**src/rtl/pipe_hazard_ctrl.sv**
```systemverilog
// rtl/pipe_hazard_ctrl.sv - hazard, forwarding, MUL-freeze and redirect control for the 5-stage pipeline
// Optional performance counters are built only when HAZARD_PERF_CNT_EN is defined.
module pipe_hazard_ctrl #(
   parameter int REG_AW  = 5,
   parameter int MUL_LAT = 3,
   parameter int CNT_W   = 16
) (
   input  logic              Clk,
   input  logic              Reset,
   input  logic              id_valid,
   input  logic              id_uses_rs,
   input  logic              id_uses_rt,
   input  logic              id_is_mul,
   input  logic [REG_AW-1:0] id_rs,
   input  logic [REG_AW-1:0] id_rt,
   input  logic              ex_valid,
   input  logic              ex_reg_write,
   input  logic              ex_mem_read,
   input  logic [REG_AW-1:0] ex_rs,
   input  logic [REG_AW-1:0] ex_rt,
   input  logic [REG_AW-1:0] ex_rd,
   input  logic              mem_valid,
   input  logic              mem_reg_write,
   input  logic [REG_AW-1:0] mem_rd,
   input  logic              wb_valid,
   input  logic              wb_reg_write,
   input  logic [REG_AW-1:0] wb_rd,
   input  logic              redirect,
   output logic              pc_write,
   output logic              if_id_write,
   output logic              if_id_flush,
   output logic              id_ex_bubble,
   output logic              ex_mem_bubble,
   output logic [1:0]        fwd_a_sel,
   output logic [1:0]        fwd_b_sel,
   output logic              id_byp_a,
   output logic              id_byp_b,
   output logic              mul_busy,
   output logic [CNT_W-1:0]  stall_cycles,
   output logic [CNT_W-1:0]  flush_count
);

   localparam int MCNT_W = (MUL_LAT > 1) ? $clog2(MUL_LAT) : 1;
   localparam logic [MCNT_W-1:0] MCNT_LOAD = MCNT_W'(MUL_LAT - 1);
   localparam logic [MCNT_W-1:0] MCNT_ONE  = MCNT_W'(1);

   typedef enum logic {S_IDLE, S_BUSY} state_t;

   state_t            r_state;
   state_t            w_state_nxt;
   logic [MCNT_W-1:0] r_mcnt;
   logic [MCNT_W-1:0] w_mcnt_nxt;

   logic w_busy;
   logic w_lu;
   logic w_mul_adv;
   logic w_mem_fwd_ok;
   logic w_wb_fwd_ok;

   // ex_reg_write is not needed: a load always writes its rd
   logic w_unused;
   assign w_unused = ex_reg_write;

   assign w_busy = (r_state == S_BUSY);

   assign w_lu = id_valid & ex_valid & ex_mem_read & (ex_rd != '0) &
                 ((id_uses_rs & (id_rs == ex_rd)) | (id_uses_rt & (id_rt == ex_rd)));

   // A MUL only starts the freeze on the cycle it really moves into EX
   assign w_mul_adv = id_valid & id_is_mul & ~w_lu & ~redirect & ~w_busy;

   assign w_mem_fwd_ok = mem_valid & mem_reg_write & (mem_rd != '0);
   assign w_wb_fwd_ok  = wb_valid & wb_reg_write & (wb_rd != '0);

   always_ff @(posedge Clk) begin
      if (Reset) begin
         r_state <= S_IDLE;
         r_mcnt  <= '0;
      end else begin
         r_state <= w_state_nxt;
         r_mcnt  <= w_mcnt_nxt;
      end
   end

   always_comb begin
      w_state_nxt   = r_state;
      w_mcnt_nxt    = r_mcnt;
      pc_write      = 1'b1;
      if_id_write   = 1'b1;
      if_id_flush   = 1'b0;
      id_ex_bubble  = 1'b0;
      ex_mem_bubble = 1'b0;
      fwd_a_sel     = 2'd0;
      fwd_b_sel     = 2'd0;
      id_byp_a      = 1'b0;
      id_byp_b      = 1'b0;
      mul_busy      = 1'b0;

      case (r_state)
         S_IDLE: begin
            if ((MUL_LAT > 1) && w_mul_adv) begin
               w_state_nxt = S_BUSY;
               w_mcnt_nxt  = MCNT_LOAD;
            end
         end
         S_BUSY: begin
            if (r_mcnt == MCNT_ONE) begin
               w_state_nxt = S_IDLE;
               w_mcnt_nxt  = '0;
            end else begin
               w_mcnt_nxt = r_mcnt - MCNT_ONE;
            end
         end
         default: begin
            w_state_nxt = S_IDLE;
            w_mcnt_nxt  = '0;
         end
      endcase

      if (Reset) begin
         pc_write      = 1'b0;
         if_id_write   = 1'b0;
         if_id_flush   = 1'b1;
         id_ex_bubble  = 1'b1;
         ex_mem_bubble = 1'b1;
      end else begin
         mul_busy = w_busy;
         // EX holds the MUL, so a redirect seen now cannot be from it
         if (w_busy) begin
            pc_write      = 1'b0;
            if_id_write   = 1'b0;
            ex_mem_bubble = 1'b1;
         end else if (redirect) begin
            if_id_flush  = 1'b1;
            id_ex_bubble = 1'b1;
         end else if (w_lu) begin
            pc_write     = 1'b0;
            if_id_write  = 1'b0;
            id_ex_bubble = 1'b1;
         end

         if (w_mem_fwd_ok && (mem_rd == ex_rs))     fwd_a_sel = 2'd1;
         else if (w_wb_fwd_ok && (wb_rd == ex_rs))  fwd_a_sel = 2'd2;
         if (w_mem_fwd_ok && (mem_rd == ex_rt))     fwd_b_sel = 2'd1;
         else if (w_wb_fwd_ok && (wb_rd == ex_rt))  fwd_b_sel = 2'd2;

         id_byp_a = w_wb_fwd_ok & (wb_rd == id_rs);
         id_byp_b = w_wb_fwd_ok & (wb_rd == id_rt);
      end
   end

`ifdef HAZARD_PERF_CNT_EN
   logic [CNT_W-1:0] r_stall_cnt;
   logic [CNT_W-1:0] r_flush_cnt;

   always_ff @(posedge Clk) begin
      if (Reset) begin
         r_stall_cnt <= '0;
         r_flush_cnt <= '0;
      end else begin
         if ((w_lu | w_busy) && (r_stall_cnt != '1))
            r_stall_cnt <= r_stall_cnt + CNT_W'(1);
         if ((redirect & ~w_busy) && (r_flush_cnt != '1))
            r_flush_cnt <= r_flush_cnt + CNT_W'(1);
      end
   end

   assign stall_cycles = r_stall_cnt;
   assign flush_count  = r_flush_cnt;
`else
   assign stall_cycles = '0;
   assign flush_count  = '0;
`endif

endmodule

```
**config.mk**
```make
export PLATFORM = asap7
export DESIGN_NAME = pipe_hazard_ctrl
export DESIGN_NICKNAME = d
export VERILOG_FILES = /design/src/rtl/pipe_hazard_ctrl.sv
export SDC_FILE = /design/constraint.sdc
export NUM_CORES = 1
export LEC_CHECK = 0
export CORE_MARGIN = 3
export CORE_UTILIZATION = 60
export CORNER = BC
export DETAILED_ROUTE_END_ITERATION = 6
export DONT_BUFFER_PORTS = 1
export GPL_TIMING_DRIVEN = 1
export PLACE_DENSITY = 0.85
export SYNTH_ARGS = -nofsm -noshare
export SYNTH_HDL_FRONTEND = slang
export SYNTH_SLANG_ARGS = --single-unit
```
**constraint.sdc**
```tcl
# times in ps, capacitances in fF
create_clock -name Clk -period 367 [get_ports Clk]
set_input_delay 18.35 -clock Clk [delete_from_list [all_inputs] [get_ports Clk]]
set_output_delay 18.35 -clock Clk [all_outputs]
set_load 1 [all_outputs]
```
==> impl_metrics.json, run 1 <==
{
  "crit_fanout": 12,
  "synth_flop_cell": "DFFHQNx1",
  "yosysTopAreaCell": "XNOR2x2",
  "gp_congestion": 0.507,
  "grtUsagem3_pct": 6.39,
  "tns_ps": 0,
  "path_clk_slew_ps": 8,
  "async_flop_share_pct": 0,
  "cts_buffer_depth": 2,
  "grtUsagem2_pct": 5.98,
  "nNetsFinal": 182,
  "final-hold-violation-count": 0,
  "cts_hold_buf": 0,
  "postRouteWirelength_um": 507,
  "fin_util_pct": 67.0,
  "grt_pass1_wl_um": 685,
  "num_antenna_cells": 0,
  "vias_per_cell": 6.17,
  "grt_pass1_vias": 1092,
  "worstReg2RegStart": "r_state$_SDFF_PP0_",
  "grt.overflow.total": 0,
  "grt-busiest-layer": "M4",
  "ant_nets": 0,
  "synth_common_cells": "BUFx2 (35), XNOR2x2 (31), XOR2x2 (10), AND4x2 (6), NAND2x1 (6)",
  "hp-class": "in -> reg",
  "fin_skew_ps": 0.755,
  "finalCritPeriodShare_pct": 43.8,
  "worst_slew_pin_slew_ps": 77.3,
  "drv_slew": 0,
  "relSlewSlack_pct": 75.8,
  "min_from": "Reset",
  "finish.instance_area_um2": 15.5,
  "n_fill_cell": 131,
  "synth_top_area_share_pct": 32.4,
  "wl_per_cell_um": 3.05,
  "cellPowerDensity_nw_per_um2": 5300,
  "critPathKind": "reg -> out",
  "root_buffer": "BUFx2",
  "dp_hpwl_um": 485,
  "syn_to_final_growth_pct": 0.571,
  "post_cts_resized": 0,
  "placementRows": 17,
  "status": "completed",
  "dp_cells": 162,
  "first_iter_violations": 21,
  "synth_seq_cells": 3,
  "dr.pass1.iters": 3,
  "cts_setup_buffers": 0,
  "io_buffers": 0,
  "cts_sinks": 3,
  "r2r_cells": 3,
  "end_kind": "output port",
  "rr_endpoint": "r_state$_SDFF_PP0_",
  "holdPathEnd": "r_state$_SDFF_PP0_",
  "grt_max_degree": 13,
  "synth_area_leaders": "XNOR2x2 (32%), BUFx2 (17%), XOR2x2 (10%)",
  "finalNonFillerCells": 166,
  "start_util_pct": 66.7,
  "coreArea_um2": 23.1,
  "rsz0062_at_grt": "false",
  "syn_area_um2": 15.4,
  "grt_util_all_layers_pct": 4.80,
  "clk_latency_ps": 26,
  "cp.required_ps": 349,
  "vias": 1025,
  "yosysSeqAreaShare_pct": 5.69,
  "remaining_drc_errors": 0,
  "setup_viol": 0,
  "vdd_drop_max_v": 0.00208,
  "yosys.cell_types.count": 25,
  "max_freq_ghz": 6.23,
  "synthMostInstantiatedCell": "BUFx2",
  "fp.dieW_um": 11.1,
  "yosysWarnings": 1,
  "die_h_um": 11.1,
  "htree_levels": 1,
  "syn_inst": 132,
  "worstPathArrival_ps": 142,
  "hold_depth": 3,
  "p_leak_nw": 10.5,
  "cts_buffers": 3,
  "rrSetupSlack_ps": 215,
  "dpl-instance-area_um2": 15.2,
  "syn_avg_cell_area_um2": 0.116,
  "cts_tree": "done",
  "drive_gt1_share_pct": 47.0,
  "die_area_um2": 122,
  "io_pins": 93,
  "timing.final.crit_period_ps": 161,
  "cp-start-kind": "register",
  "grt_util_m4_pct": 7.92,
  "power_mw": 0.0819,
  "drv_cap": 0
}
## sequential cells by signal, indices dropped and copies added (netlist names)
name     count
r_mcnt       2
r_state      1
## logic make-up after synthesis
logic type | synth area share (%)
DFF | 5.69
AOI/OAI and AO/OA | 10.4
xor gates and xnor gates | 42.8
buffers and inverters | 17.6
and+or+nand+nor | 23.2
other | 0.285
## cell type report
class                      instances  area [um2]  share of cell area [%]
multi-input combinational         90        11.8                    76.0
inverter                           3       0.146                   0.943
clock buffer                       4       0.292                    1.89
sequential                         3       0.875                    5.66
tie                               32        1.40                    9.06
tap                               34       0.991                    6.42
## stage by stage
step	worst slack, ps	hold WS (ps)
floorplan	232	36.0
global placement	213	38.5
detailed placement	210	39.2
CTS	204	11.4
global route	201	12.1
finish	206	12.1
## report_power, final
part           internal [mW]  switching (mW)
clock network         0.0142         0.00723
logic                 0.0307          0.0139
registers             0.0137         0.00217
## worst max-delay path by stage
stage                             startpoint            endpoint  slack [ps]  depth (start not counted)
after global placement    r_state$_SDFF_PP0_  r_state$_SDFF_PP0_         213                          3
final                     r_state$_SDFF_PP0_        id_ex_bubble         206                          2
after global routing      r_state$_SDFF_PP0_        id_ex_bubble         201                          2
after CTS                 r_state$_SDFF_PP0_        id_ex_bubble         204                          2
after detailed placement  r_state$_SDFF_PP0_  r_state$_SDFF_PP0_         210                          3
after floorplan                     ex_rd[4]            pc_write         232                          5
## per-layer routing
| layer | part of all wire (%) | routed length [um] |
|---|---|---|
| M3 | 29 | 148 |
| M4 | 30 | 150 |
| M5 | 18 | 91 |
| M7 | 0 | 0 |
| M6 | 0 | 0 |
| M2 | 23 | 116 |
## cells in the final DEF, fill, tap and decap left out, drive strengths merged
master,netlist,layout
OAI21,1,1
OA21,5,5
AND4,11,11
NAND3,2,2
NOR2,3,3
DFFHQN,3,3
INV,3,3
OR5,3,3
AOI22,1,1
AOI21,1,1
AO32,1,1
OA211,1,1
TIELO,1,32
OR4,2,2
AND2,3,3
XNOR2,31,31
AO21,3,3
BUF,35,4
OR3,2,2
AND3,3,3
NAND2,6,6
XOR2,10,10
OA31,1,1
## worst max-delay path, stage by stage, from the launching register on
cell and delay, ps:
DFFHQNx1 64, AO21x1 31, AO21x1 19
Power figures use the tool's default switching activity.
==> inputs of run 2 (changes only) <==
CORE_UTILIZATION = 57   (was 60)
clock period = 130 ps   (was 367 ps; I/O delays follow)
==> impl_metrics.json, run 2 (synthesized netlist as in run 1, its figures left out) <==
{
  "status": "complete, but fails checks",
  "violations": "negative setup slack",
  "final_common_cell": "TIELOx1",
  "intPower_mw": 0.173,
  "combPwrFrac_pct": 58.2,
  "grt.overflow.total": 0,
  "end_kind": "register",
  "timing.final.crit_period_ps": 133,
  "layout_common_cells": "TIELOx1 (32), XNOR2x2 (31), XOR2x2 (10)",
  "reg.largest.list": "r_mcnt: 2 flops, r_state: 1 flops",
  "drv_cap": 0,
  "crit_fanout": 3,
  "die_h_um": 11.2,
  "path_cells": "BUFx3 -> AND4x1 -> OA21x2 -> OA21x2",
  "cpMostUsedCell": "OA21x2",
  "p_switching_mw": 0.0672,
  "relSlewSlack_pct": 90.7,
  "finalCritPeriodShare_pct": 102,
  "syn_to_final_growth_pct": 6.36,
  "final-hold-violation-count": 0,
  "cts_tree": "done",
  "swShare_pct": 28.0,
  "die_area_um2": 125,
  "min_from": "id_uses_rs",
  "cts_sinks": 3,
  "coreArea_um2": 24.9,
  "grt_pass1_wl_um": 703,
  "dp_hpwl_um": 494,
  "hold_depth": 3,
  "fin_util_pct": 65.6,
  "cts_buffer_depth": 2,
  "max_freq_ghz": 7.53,
  "cts_buffers": 3,
  "rrSetupSlack_ps": -3,
  "grtUsagem2_pct": 5.74,
  "post_cts_resized": 0,
  "holdPathEnd": "r_mcnt[0]$_SDFFE_PP0P_",
  "postRouteWirelength_um": 529,
  "vias_per_cell": 6.06,
  "worstReg2RegStart": "r_state$_SDFF_PP0_",
  "gp_congestion": 0.490,
  "tns_ps": -5.44,
  "grt_util_m4_pct": 7.19,
  "wl_m3_um": 173,
  "grt-busiest-layer": "M4",
  "crit_slowest_cell": "DFFHQNx1",
  "p_leak_nw": 11.7,
  "fp.dieW_um": 11.2,
  "fin_skew_ps": 0.733,
  "remaining_drc_errors": 0,
  "drive_gt1_share_pct": 50.4,
  "largest_register_ffs": 2,
  "clk_latency_ps": 25,
  "setup_viol": 3,
  "fin_ws_ps": -2.78,
  "grt_pass1_vias": 1161,
  "crit_family": "flip-flops",
  "clkPwrFrac_pct": 24.7,
  "io_pins": 93,
  "vias": 1073,
  "worst_slew_pin_slew_ps": 29.7,
  "r2r_cells": 4,
  "m2Wirelength_um": 119,
  "path_clk_slew_ps": 7,
  "critPathMaxStageDelay_ps": 44,
  "rsz0062_at_grt": "true",
  "grt_max_degree": 7,
  "cts_hold_buf": 0,
  "wl_m4_um": 143,
  "critPathKind": "reg -> reg",
  "io_buffers": 0,
  "cp.required_ps": 146,
  "grt_util_all_layers_pct": 4.75,
  "rr_endpoint": "r_mcnt[1]$_SDFFE_PP0P_",
  "cp-start-kind": "register",
  "root_buffer": "BUFx2",
  "drv_slew": 0,
  "ant_nets": 0,
  "seq_area_um2": 0.875,
  "sequentialPowerShare_pct": 17.1,
  "grtUsagem3_pct": 7.18,
  "vdd_drop_max_v": 0.00467,
  "start_util_pct": 61.6,
  "num_antenna_cells": 0,
  "cp_num_cells": 4,
  "n_fill_cell": 133,
  "top_register": "r_mcnt",
  "htree_levels": 1,
  "hp-class": "in -> reg",
  "path_buf_inv": 1,
  "placementRows": 18,
  "nNetsFinal": 191,
  "first_iter_violations": 4,
  "cellPowerDensity_nw_per_um2": 14700,
  "dr.pass1.iters": 4,
  "multi_input_area_um2": 11.8,
  "wl_per_cell_um": 2.99,
  "worstPathArrival_ps": 149
}
run 2: what timing repair did:
action	4_1_cts	5_1_grt
setup endpoints to repair	1	5
cloned	1	0
pin swaps	2	0
setup buffers	3	0
run 2: power by group through the flow:
| stage | clock [mW] | sequential (mW) | combinational (mW) |
|---|---|---|---|
| 3_5_place_dp | 0 | 0.0415 | 0.134 |
| 6_report | 0.0593 | 0.0410 | 0.140 |
| 5_1_grt | 0.0606 | 0.0411 | 0.146 |
| 3_3_place_gp | 0 | 0.0414 | 0.132 |
| 2_1_floorplan | 0 | 0.0413 | 0.146 |
| 4_1_cts | 0.0589 | 0.0409 | 0.138 |
run 2: tightest hold or removal path: cells and delay by family:
family / cells / cell delay (ps)
simple gates: 1 / 12
compound gates: 2 / 17
run 2: stage by stage:
stage | hold slack, ps | instance area (um2) | setup slack, ps | power, mW | std cells
2_1_floorplan | 19.1 | 16.8 | -1.08 | 0.188 | 163
3_3_place_gp | 22.4 | 15.7 | 6.89 | 0.173 | 169
3_5_place_dp | 22.0 | 15.7 | 5.45 | 0.175 | 169
4_1_cts | 1.13 | 16.3 | -0.662 | 0.237 | 177
5_1_grt | 2.29 | 16.3 | -4.46 | 0.248 | 177
6_report | 1.03 | 16.3 | -2.78 | 0.240 | 177
run 2: area by class of cell:
type / instances / share of cell area (%)
timing repair buffer: 9 / 5.08
multi-input combinational: 90 / 71.9
sequential: 3 / 5.35
tap: 36 / 6.42
inverter: 3 / 0.892
clock buffer: 4 / 1.78
tie: 32 / 8.56
run 2: worst max path at each step:
stage,startpoint,endpoint
floorplan,r_mcnt[1]$_SDFFE_PP0P_,r_mcnt[1]$_SDFFE_PP0P_
global placement,r_mcnt[0]$_SDFFE_PP0P_,r_mcnt[1]$_SDFFE_PP0P_
detailed placement,r_mcnt[0]$_SDFFE_PP0P_,r_mcnt[1]$_SDFFE_PP0P_
CTS,r_state$_SDFF_PP0_,id_ex_bubble
global route,r_state$_SDFF_PP0_,id_ex_bubble
finish,r_state$_SDFF_PP0_,r_mcnt[1]$_SDFFE_PP0P_
run 2: per-layer routing:
metal,vias to the layer above,part of all wire [%]
M2,494,22
M4,50,27
M3,126,33
M5,0,18
M6,0,0
M1,403,-
M7,-,0
==> inputs of run 3 (changes only) <==
CORE_UTILIZATION = 59   (was 57)
CTS_BUF_LIST = BUFx4_ASAP7_75t_R   (was unset)
PLACE_DENSITY = 0.87   (was 0.85)
==> impl_metrics.json, run 3 (synthesized netlist as in run 1, its figures left out) <==
{
  "reg.largest.list": "r_mcnt: 2 flops, r_state: 1 flops",
  "wl_m3_um": 165,
  "cts_buffer_depth": 2,
  "largest_register_ffs": 2,
  "fin_ws_ps": -4.91,
  "placementRows": 18,
  "drive_gt1_share_pct": 51.4,
  "setup_viol": 2,
  "finalCritPeriodShare_pct": 104,
  "n_fill_cell": 136,
  "cts_sinks": 3,
  "layout_common_cells": "TIELOx1 (32), XNOR2x2 (31), XOR2x2 (10)",
  "p_leak_nw": 11.8,
  "critPathKind": "reg -> out",
  "clk_latency_ps": 33,
  "fin_skew_ps": 0.490,
  "vias": 1098,
  "worstPathArrival_ps": 128,
  "path_clk_slew_ps": 7,
  "root_buffer": "BUFx4",
  "max_freq_ghz": 7.41,
  "grt_util_all_layers_pct": 5.06,
  "start_util_pct": 62.3,
  "num_antenna_cells": 0,
  "first_iter_violations": 25,
  "rsz0062_at_grt": "true",
  "remaining_drc_errors": 0,
  "syn_to_final_growth_pct": 8.35,
  "power_mw": 0.273,
  "crit_fanout": 6,
  "hp-class": "in -> reg",
  "violations": "negative setup slack",
  "final-hold-violation-count": 0,
  "wl_per_cell_um": 2.94,
  "end_kind": "output port",
  "top_register": "r_mcnt",
  "io_pins": 93,
  "vias_per_cell": 6.10,
  "cts_buffers": 3,
  "fp.dieW_um": 11.1,
  "dp_slack_ps": 4.08,
  "cts_tree": "done",
  "drv_slew": 0,
  "m2Wirelength_um": 115,
  "grt.overflow.total": 0,
  "nNetsFinal": 194,
  "cp.required_ps": 124,
  "dr.pass1.iters": 3,
  "grt_pass1_vias": 1169,
  "final_common_cell": "TIELOx1",
  "grt_pass1_wl_um": 726,
  "grt_max_degree": 7,
  "io_buffers": 0,
  "status": "complete, but fails checks",
  "dp_hpwl_um": 491,
  "coreArea_um2": 24.7,
  "cp-start-kind": "register",
  "cellPowerDensity_nw_per_um2": 16400,
  "worst_slew_pin_slew_ps": 26.0,
  "gp_congestion": 0.491,
  "wl_m4_um": 149,
  "relSlewSlack_pct": 91.9,
  "drv_cap": 0,
  "ant_nets": 0,
  "vdd_drop_max_v": 0.00893,
  "die_h_um": 11.1,
  "htree_levels": 1,
  "postRouteWirelength_um": 529,
  "timing.final.crit_period_ps": 135,
  "post_cts_resized": 0,
  "die_area_um2": 123
}
## run 3: cell count changes in the layout (fill, tap and decap cells not counted), sizes merged
cell / change
BUF: +3
## run 3: worst paths after layout
path / startpoint / end / slack, ps / cells past startpoint
worst max register to register: r_state$_SDFF_PP0_ / r_mcnt[1]$_SDFFE_PP0P_ / -4 / 5
worst max-delay path: r_state$_SDFF_PP0_ / id_ex_bubble / -5 / 3
worst min register to register: r_mcnt[1]$_SDFFE_PP0P_ / r_mcnt[1]$_SDFFE_PP0P_ / 67 / 3
worst min-delay path: Reset / r_mcnt[1]$_SDFFE_PP0P_ / 2 / 4
## run 3: worst max-delay path, cell delays in order, from the launching register on
cell	delay (ps)
DFFHQNx1	40
BUFx6f	18
AO21x1	18
AO21x1	19
## run 3: cell type report
| cell class | instances | area (um2) | share of cell area (%) |
|---|---|---|---|
| Clock buffer | 4 | 0.408 | 2.45 |
| Tap cell | 36 | 1.05 | 6.30 |
| Timing Repair Buffer | 12 | 1.02 | 6.13 |
| Inverter | 3 | 0.146 | 0.876 |
| Sequential cell | 3 | 0.875 | 5.25 |
| Multi-Input combinational cell | 90 | 11.8 | 70.6 |
| Tie cell | 32 | 1.40 | 8.41 |
## run 3: through the flow
stage	setup TNS (ps)	util, %	hold WS [ps]	area (um2)	std cells
floorplan	-1.08	-	19.1	16.8	163
global placement	0	63.7	22.0	15.7	169
detailed placement	0	63.7	21.8	15.7	169
CTS	-8.07	67.5	2.27	16.7	180
global route	-20.9	67.5	3.07	16.7	180
finish	-9.02	67.5	2.49	16.7	180
## run 3: timing repair
| action | in CTS | in global routing |
|---|---|---|
| hold buffers | 6 | 0 |
| setup endpoints to repair | 3 | 5 |
| hold endpoints to repair | 2 | 0 |
| pin swaps | 1 | 1 |
| setup buffers | 1 | 0 |
## run 3: layer usage
layer | share of wire [%] | track usage, %
M2 | 22 | 6.21
M3 | 31 | 6.98
M4 | 28 | 7.73
M5 | 19 | 5.31
M6 | 0 | 0
M7 | 0 | 0
## run 3: where the power goes
part           switching, mW  internal [mW]  total (mW)
registers            0.00206         0.0388      0.0408
clock network         0.0189         0.0725      0.0914
logic                 0.0460         0.0947       0.141
total                 0.0669          0.206       0.273
